===== src/rtl/cpu_pkg.sv =====
// cpu_pkg: shared types and constants for the CPU front end.
// Provides the fetch FSM state type, instruction width and PC increment.
package cpu_pkg;
   typedef enum logic [1:0] {IDLE, REQ, HOLD, DROP} ifetch_state_t;
   localparam int INST_W = 32;
   localparam int PC_INC = 4;
endpackage


===== src/rtl/ifetch_perf.sv =====
// ifetch_perf: fetch performance counters, all wrapping at 2^32.
// Ports: clk, reset_n (sync, active-low); fetch/stall/flush event strobes;
//        fetch_cnt/stall_cnt/flush_cnt running totals.
module ifetch_perf (
   input  logic        clk,
   input  logic        reset_n,
   input  logic        fetch,
   input  logic        stall,
   input  logic        flush,
   output logic [31:0] fetch_cnt,
   output logic [31:0] stall_cnt,
   output logic [31:0] flush_cnt
);
   always_ff @(posedge clk) begin
      if (!reset_n) begin
         fetch_cnt <= '0;
         stall_cnt <= '0;
         flush_cnt <= '0;
      end else begin
         fetch_cnt <= fetch_cnt + 32'(fetch);
         stall_cnt <= stall_cnt + 32'(stall);
         flush_cnt <= flush_cnt + 32'(flush);
      end
   end
endmodule


===== src/rtl/inst_fetch.sv =====
// inst_fetch: program counter, instruction-memory read requests and decode handoff.
// Ports: clk, reset_n (sync, active-low);
//        imem_req/imem_addr/imem_ack/imem_rdata instruction-memory read port;
//        inst/inst_pc/inst_valid/inst_ready decode handshake;
//        br_taken/br_target redirect from branch resolution;
//        fetch_cnt/stall_cnt/flush_cnt perf counters, live only when
//        IFETCH_PERF_CNT_EN is defined, otherwise tied to 0.
module inst_fetch
   import cpu_pkg::*;
#(
   parameter int                ADDR_W   = 64,
   parameter logic [ADDR_W-1:0] RESET_PC = '0
) (
   input  logic              clk,
   input  logic              reset_n,
   output logic              imem_req,
   output logic [ADDR_W-1:0] imem_addr,
   input  logic              imem_ack,
   input  logic [INST_W-1:0] imem_rdata,
   output logic [INST_W-1:0] inst,
   output logic [ADDR_W-1:0] inst_pc,
   output logic              inst_valid,
   input  logic              inst_ready,
   input  logic              br_taken,
   input  logic [ADDR_W-1:0] br_target,
   output logic [31:0]       fetch_cnt,
   output logic [31:0]       stall_cnt,
   output logic [31:0]       flush_cnt
);
   ifetch_state_t     state, state_nx;
   logic [ADDR_W-1:0] pc, pc_nx, addr_nx, inst_pc_nx, tgt;
   logic [INST_W-1:0] inst_nx;
   logic              valid_nx;

   assign tgt      = br_target & ~ADDR_W'(2'b11);
   assign imem_req = (state == REQ) || (state == DROP);

   always_ff @(posedge clk) begin
      if (!reset_n) begin
         state      <= IDLE;
         pc         <= RESET_PC;
         imem_addr  <= RESET_PC;
         inst       <= '0;
         inst_pc    <= '0;
         inst_valid <= 1'b0;
      end else begin
         state      <= state_nx;
         pc         <= pc_nx;
         imem_addr  <= addr_nx;
         inst       <= inst_nx;
         inst_pc    <= inst_pc_nx;
         inst_valid <= valid_nx;
      end
   end

   always_comb begin
      state_nx   = state;
      pc_nx      = pc;
      inst_nx    = inst;
      inst_pc_nx = inst_pc;
      valid_nx   = inst_valid;
      case (state)
         IDLE: state_nx = REQ;
         REQ: begin
            // A redirect kills this fetch; if its ack already arrived the
            // memory is free, otherwise wait out the exposed request in DROP.
            if (br_taken)
               state_nx = imem_ack ? REQ : DROP;
            else if (imem_ack) begin
               state_nx   = HOLD;
               inst_nx    = imem_rdata;
               inst_pc_nx = pc;
               valid_nx   = 1'b1;
               pc_nx      = pc + ADDR_W'(PC_INC);
            end
         end
         HOLD: begin
            if (br_taken || inst_ready) begin
               state_nx = REQ;
               valid_nx = 1'b0;
            end
         end
         DROP: if (imem_ack) state_nx = REQ;
      endcase
      if (br_taken) pc_nx = tgt;
      // The address register only tracks pc when a fresh request starts, so
      // DROP keeps presenting the abandoned address until its ack.
      addr_nx = (state_nx == REQ) ? pc_nx : imem_addr;
   end

`ifdef IFETCH_PERF_CNT_EN
   ifetch_perf u_perf (
      .clk       (clk),
      .reset_n   (reset_n),
      .fetch     (inst_valid & inst_ready & ~br_taken),
      .stall     (inst_valid & ~inst_ready),
      .flush     (br_taken),
      .fetch_cnt (fetch_cnt),
      .stall_cnt (stall_cnt),
      .flush_cnt (flush_cnt)
   );
`else
   assign fetch_cnt = '0;
   assign stall_cnt = '0;
   assign flush_cnt = '0;
`endif
endmodule


===== config.mk =====
export PLATFORM = asap7
export DESIGN_NAME = inst_fetch
export DESIGN_NICKNAME = d
export VERILOG_FILES = /design/src/rtl/cpu_pkg.sv /design/src/rtl/ifetch_perf.sv /design/src/rtl/inst_fetch.sv
export SDC_FILE = /design/constraint.sdc
export NUM_CORES = 1
export LEC_CHECK = 0
export BUFFER_PORTS_ARGS = -buffer_cell BUFx4_ASAP7_75t_R
export CAP_MARGIN = 10
export CORE_UTILIZATION = 55
export CORNER = TC
export CTS_BUF_LIST = BUFx4_ASAP7_75t_R BUFx8_ASAP7_75t_R
export DETAILED_ROUTE_END_ITERATION = 6
export MAX_ROUTING_LAYER = M5
export PLACE_DENSITY_LB_ADDON = 0.1
export SETUP_SLACK_MARGIN = 50.0
export SLEW_MARGIN = 20
export SYNTH_ARGS = -nofsm -noshare
export SYNTH_HDL_FRONTEND = slang
export SYNTH_SLANG_ARGS = --single-unit

===== constraint.sdc =====
# times in ps, capacitances in fF
create_clock -name clk -period 390 [get_ports clk]
set_input_delay 78 -clock clk [delete_from_list [all_inputs] [get_ports clk]]
set_output_delay 78 -clock clk [all_outputs]
set_load 1 [all_outputs]

==> results by group, run 1 <==
Status
  • Outcome: finished clean

Power
  • Clock group share of total power: 34.0%
  • Sw frac: between 20% and 30%
  • Tot Pwr: 1.62 mW
  • NetSw: approximately 0.4 mW
  • IR drop worst, VDD: 3.71 mV
  • PwrDens: slightly above 8000 mW/mm^2
  • Int Pwr: approximately 1.2 mW
  • Leakage: between 150 and 200 nW
  • Sequential Power Share: approximately 48%
  • Comb pwr share: ~18%

Worst setup path
  • R2R Path End: imem_addr[56]$_SDFFE_PN0P_
  • FF-to-FF Start: pc[27]$_SDFF_PN0_
  • Worst Path Required: 476 ps
  • CP Max Fanout: 5
  • CP arrival: 436 ps
  • Worst setup SP type: flop
  • Worst R2R Path Depth: 6
  • Flop2flop setup slack: 40 ps
  • Setup CP Type: flop to flop
  • Crit end category: flop

Timing
  • Worst-margin pin slew: 173 ps
  • RSZ-0062 raised after global routing: yes
  • Slew Limit Headroom: ~46%
  • Final setup violation count: 0
  • Final period util: approximately 90%
  • Fmax: 2860 MHz
  • Setup_tns: 0 ps
  • Final Hold Fails: 0
  • Fin worst setup slack: between 40 and 50 ps
  • Crit path time final: 350 ps
  • Layout Skew: 7.93 ps
  • Max-slew violations: 0

Clocking
  • Reg clk slew, reported paths: roughly 16 ps
  • CTS tree: built
  • Clk sink count: approximately 230
  • Hold buffers post-CTS: 0
  • Root buffer selected by CTS: BUFx4
  • TritonCTS Buffers: 26
  • Clk Latency, worst-skew pair: 99 ps
  • Max H-tree Level: 1
  • Worst-case clock buffer depth: 3

Finish
  • P&R area growth vs syn: 23.9%
  • Commonest cells after routing, fill and taps aside: 272 x BUFx4, 224 x DFFHQNx1, 182 x INVx1
  • Most common cell after layout, fill and taps aside: BUFx4
  • Nets: ~1700
  • Layout cell share with drive strength beyond 1: 46.6%
  • Final core occ: between 60% and 70%
  • Antenna diodes: 0

Global routing
  • First-pass GRT wire length: between 5000 and 6000 um
  • Vias in the first global route: roughly 11000
  • M2 Use GR: 30.7%
  • GR Layer Usage M4: under 10%
  • Grt peak-use layer: M2
  • M3 Use GR: a little under a quarter
  • GRT Resource Usage Total: roughly 17%
  • GR Overflow Total: 0
  • Largest net degree at the start of global routing: approximately 80

Synth
  • Post-synthesis cell type count: 33
  • Post-synth ARST share: 0%
  • Cells after synthesis: between 1000 and 1500
  • Seq/Total Area, Yosys: between 40% and 50%
  • Syn avg cell area: about 0.13 sq um
  • Main synth FF type: DFFHQNx1
  • Synthesis-stage register bit count: around 230
  • Mapped cell area: about 160 sq um
  • Synth Warn #: 1

Place
  • Gpl congestion: approximately 0.66
  • PortBufs: between 200 and 300
  • DP HPWL: 2920 um
  • DP Worst Slack: between 15 and 20 ps

Drt
  • Final Routed Wirelength: 3970 um
  • Initial DRC count: between 300 and 400
  • Drt first pass iters: 4
  • Vias: ~12000
  • Routed len/inst: 2.33 um
  • Drt drc: 0
  • Via/cell ratio: about 7.2
  • Antenna-violating nets left: 0

Floorplan
  • Die width: 19.0 um
  • # rows: between 60 and 70
  • Starting density of the core: 55.9%
  • Die area: approximately 360 sq um
  • Core ar.: between 200 and 300 sq um
  • Ports: ~360
  • Die Span Y: approximately 19 um

Hold path
  • Hold Path End: pc[33]$_SDFF_PN0_
  • Hold crit path type: input pin to flop
  • Hold Path Depth: 2
  • Hold Path Origin: br_target[33]

Job
  • Max-cap viol count: 0
worst max-delay path by stage:
stage                                      end  slack (ps)               from
floorplan           imem_addr[46]$_SDFFE_PN0P_          34   pc[8]$_SDFF_PN0_
global placement             pc[61]$_SDFF_PN0_          19           imem_ack
detailed placement           pc[61]$_SDFF_PN0_          16           imem_ack
CTS                          pc[61]$_SDFF_PN0_          41   pc[8]$_SDFF_PN0_
global route        imem_addr[44]$_SDFFE_PN0P_          33   pc[9]$_SDFF_PN0_
finish              imem_addr[56]$_SDFFE_PN0P_          40  pc[27]$_SDFF_PN0_
stage by stage:
step | instances | instance area [sq um] | hold slack, ps
final | 1704 | 196 | 7.92
after global routing | 1704 | 196 | 3.43
after detailed placement | 1607 | 184 | 60.6
after floorplan | 1352 | 162 | 57.8
after CTS | 1686 | 194 | 6.23
after global placement | 1607 | 184 | 59.4
area by class of cell:
type / instances / area (sq um)
sequential: 227 / 66.2
multi-input combinational: 652 / 69.7
tie: 96 / 4.20
clock inverter: 5 / 0.350
tap: 124 / 3.62
timing repair buffer: 375 / 37.5
inverter: 184 / 8.08
fill: 1519 / 86.9
clock buffer: 41 / 6.30
worst max-delay path: stages (launching register included):
cell	delay (ps)
DFFHQNx1	69
OR4x1	60
OR5x1	56
OR5x1	63
XOR2x2	41
AO21x1	21
OA211x2	26
power groups by stage:
| stage | registers (mW) | logic [mW] | clock network, mW |
|---|---|---|---|
| floorplan | 0.802 | 0.181 | 0 |
| global placement | 0.803 | 0.280 | 0 |
| detailed placement | 0.803 | 0.282 | 0 |
| CTS | 0.779 | 0.289 | 0.554 |
| global route | 0.780 | 0.305 | 0.575 |
| finish | 0.779 | 0.291 | 0.552 |
synth_stat cells, drive strengths merged (12+ instances only):
library cell,count,area share [%]
DFFHQN,227,42
BUF,193,9.1
INV,184,5.1
OA211,123,9.1
NAND2,88,4.9
OR2,55,3.0
OR4,52,3.4
OR3,45,2.5
AND2,44,2.4
OA22,42,3.9
AO21,35,1.9
XOR2,26,2.6
NOR2,22,1.2
OAI21,22,1.6
OR5,22,1.6
AND3,19,1.1
AO32,15,1.1
AO22,12,1.0
timing repair:
action	4_1_cts	5_1_grt
setup endpoints to repair	71	62
setup buffers	31	18
pin swaps	25	45
cloned	2	0
gates resized for setup	11	10
layer usage:
layer  vias to the layer above  routed length (um)
M7                           -                   0
M6                           0                   0
M5                           0                 174
M4                         232                 527
M3                        1053                1730
M2                        6354                1530
M1                        4668                   -
state kept, by name (all words and copies together), names as in the netlist:
register	cells
inst	32
state	2
pc	64
imem_addr	64
inst_pc	64
inst_valid	1
kinds of logic after synthesis:
family | synth area share, %
buffers and inverters | 14.2
and+or+nand+nor | 20.9
AOI/OAI and AO/OA | 20.3
DFF | 41.9
xor gates and xnor gates | 2.74
other | 0.0277
Power figures use the tool's default switching activity.
==> inputs of run 2 (changes only) <==
Settings changed: ABC_AREA set to 1, CORE_UTILIZATION 55 to 56.
==> results by group, run 2 <==
Synth
  • Yosys top cell by area: DFFHQNx1
  • Post-synth ARST share: 0%
  • Commonest cells post-synth: 290 x INVx1, 227 x DFFHQNx1, 148 x OA21x2
  • Seq/Total Area, Yosys: a little under two fifths
  • Main synth FF type: DFFHQNx1
  • Cells after synthesis: ~1500
  • Largest cells by area after synthesis: DFFHQNx1 37%, OA21x2 8.5%, INVx1 7.2%
  • Yosys top cell area share: between 30% and 40%
  • Count leader, synth: INVx1
  • Synthesis-stage register bit count: around 230
  • Post-synthesis cell type count: 36
  • Syn avg cell area: 0.119 sq um
  • Synth Warn #: 1
  • Mapped cell area: between 150 and 200 sq um

Finish
  • Nets: about 1800
  • Layout cell share with drive strength beyond 1: 35.0%
  • Final Non-Filler Cells: approximately 1900
  • P&R area growth vs syn: 16.6%
  • Commonest cells after routing, fill and taps aside: 289 x INVx1, 274 x BUFx4, 225 x DFFHQNx1
  • Final Cell Area: slightly above 200 sq um
  • Fillcell total: around 1800
  • Antenna diodes: 0
  • Top flop regs: imem_addr: 64 flops, inst_pc: 64 flops, pc: 64 flops
  • Most common cell after layout, fill and taps aside: INVx1

Drt
  • Vias: 12494
  • Antenna-violating nets left: 0
  • Drt first pass iters: 4
  • Final Routed Wirelength: ~4000 um
  • Via/cell ratio: 6.70
  • Drt drc: 0
  • Routed len/inst: between 2 and 2.5 um
  • Initial DRC count: between 200 and 250

Status
  • Outcome: finished clean

Clocking
  • Clk sink count: between 200 and 250
  • Worst-case clock buffer depth: 3
  • Root buffer selected by CTS: BUFx4
  • Clk Latency, worst-skew pair: just over 100 ps
  • Max H-tree Level: 1
  • TritonCTS Buffers: 27
  • Reg clk slew, reported paths: 16 ps
  • CTS tree: built

Global routing
  • Largest net degree at the start of global routing: around 100
  • GR Overflow Total: 0
  • GRT Resource Usage Total: 16.0%
  • Vias in the first global route: ~12000
  • First-pass GRT wire length: 6130 um

Floorplan
  • Core ar.: between 300 and 400 sq um
  • Die width: approximately 20 um
  • # rows: 65
  • Die Span Y: ~20 um
  • Die area: just under 400 sq um
  • Ports: around 360
  • Starting density of the core: a little under three fifths

Worst setup path
  • Critical-path cell list: NOR2x1, NAND2x1, NOR2x1, NAND2x2, NOR2x2, NAND2x2, NOR2x1, XOR2x2, OAI21x1, AOI21x1
  • Worst Path Required: about 470 ps
  • Crit end category: flop
  • CP max stage delay: around 70 ps
  • CP Depth: 10
  • Setup CP Type: flop to flop
  • Slowest CP cell: DFFHQNx1
  • Delay-heaviest family, CP: simple AND/OR/NAND/NOR gates
  • Worst setup SP type: flop
  • Buf/Inv on CP: 0
  • Crit-path most repeated cell: NOR2x1
  • Worst R2R Path Depth: 10
  • CP arrival: ~420 ps
  • CP Max Fanout: 4

Timing
  • Max-slew violations: 0
  • Final Hold Fails: 0
  • Setup_tns: 0 ps
  • Crit path time final: between 300 and 400 ps
  • Final setup violation count: 0
  • RSZ-0062 raised after global routing: no
  • Final period util: 85.4%
  • Slew Limit Headroom: 30.1%
  • Fin worst setup slack: around 57 ps
  • Layout Skew: between 7 and 8 ps
  • Fmax: 3000 MHz
  • Worst hold slack: approximately 7.9 ps
  • Worst-margin pin slew: ~220 ps

Job
  • Max-cap viol count: 0

Place
  • Gpl congestion: 0.680
  • DP HPWL: a little over 3000 um
  • PortBufs: 260
  • Placed insts: between 1500 and 2000
  • Cell Area, Placed: approximately 200 sq um
  • DP Worst Slack: about 42 ps

Hold path
  • Hold Path Depth: 2
  • Hold crit path type: input pin to flop

Power
  • IR drop worst, VDD: roughly 2.3 mV
  • PwrDens: between 7000 and 8000 mW/mm^2
  • Leakage: between 150 and 200 nW
## run 2: layout make-up
cell class | count | area [sq um] | share of cell area (%)
Tap cell | 130 | 3.79 | 1.84
Clock inverter | 3 | 0.204 | 0.0988
Multi-Input combinational cell | 794 | 84.2 | 40.8
Sequential cell | 227 | 66.2 | 32.1
Inverter | 298 | 13.3 | 6.43
Clock buffer | 41 | 6.15 | 2.98
Timing Repair Buffer | 276 | 28.5 | 13.8
Tie cell | 96 | 4.20 | 2.03
## run 2: final timing paths
kind / start / to / slack (ps)
setup / recovery: pc[16]$_SDFF_PN0_ / imem_addr[58]$_SDFFE_PN0P_ / 57
hold / removal: br_target[5] / pc[5]$_SDFF_PN0_ / 8
setup reg to reg: pc[16]$_SDFF_PN0_ / imem_addr[58]$_SDFFE_PN0P_ / 57
hold reg to reg: inst_pc[11]$_SDFFE_PN0P_ / inst_pc[11]$_SDFFE_PN0P_ / 53
## run 2: cell families after synthesis
kind of cell	count (synthesis)	synth area share (%)
xor+xnor	34	3.12
compound gates	375	23.1
other cells	1	0.0247
simple gates	385	21.4
flops	227	37.4
buf+inv	461	15.1
## run 2: power by group
part           total, mW  switching (mW)  internal (mW)  leakage (nW)
Sequential         0.798          0.0382          0.760          51.2
Clock              0.536           0.238          0.298          8.32
Combinational      0.311           0.148          0.163           128
Total               1.64           0.424           1.22           188
## run 2: timing repair
| item | in CTS | in global routing |
|---|---|---|
| setup buffers | 0 | 0 |
| setup endpoints to repair | 0 | 25 |
| hold buffers | 0 | 0 |
| resized for setup | 0 | 4 |
## run 2: per-layer routing
metal	up-vias	routed length [um]	GRT usage [%]	share of wire, %
M7	-	0	-	0
M6	0	0	-	0
M5	0	204	3.48	5.0
M4	205	454	3.19	11
M3	832	1700	22.1	42
M2	6578	1720	31.7	42
M1	4879	-	-	-
## run 2: stage by stage
step | utilization (%) | power, mW
final | 66.4 | 1.64
after floorplan | - | 1.04
after detailed placement | 64.4 | 1.13
after global routing | 66.4 | 1.69
after CTS | 66.4 | 1.65
after global placement | 64.4 | 1.13
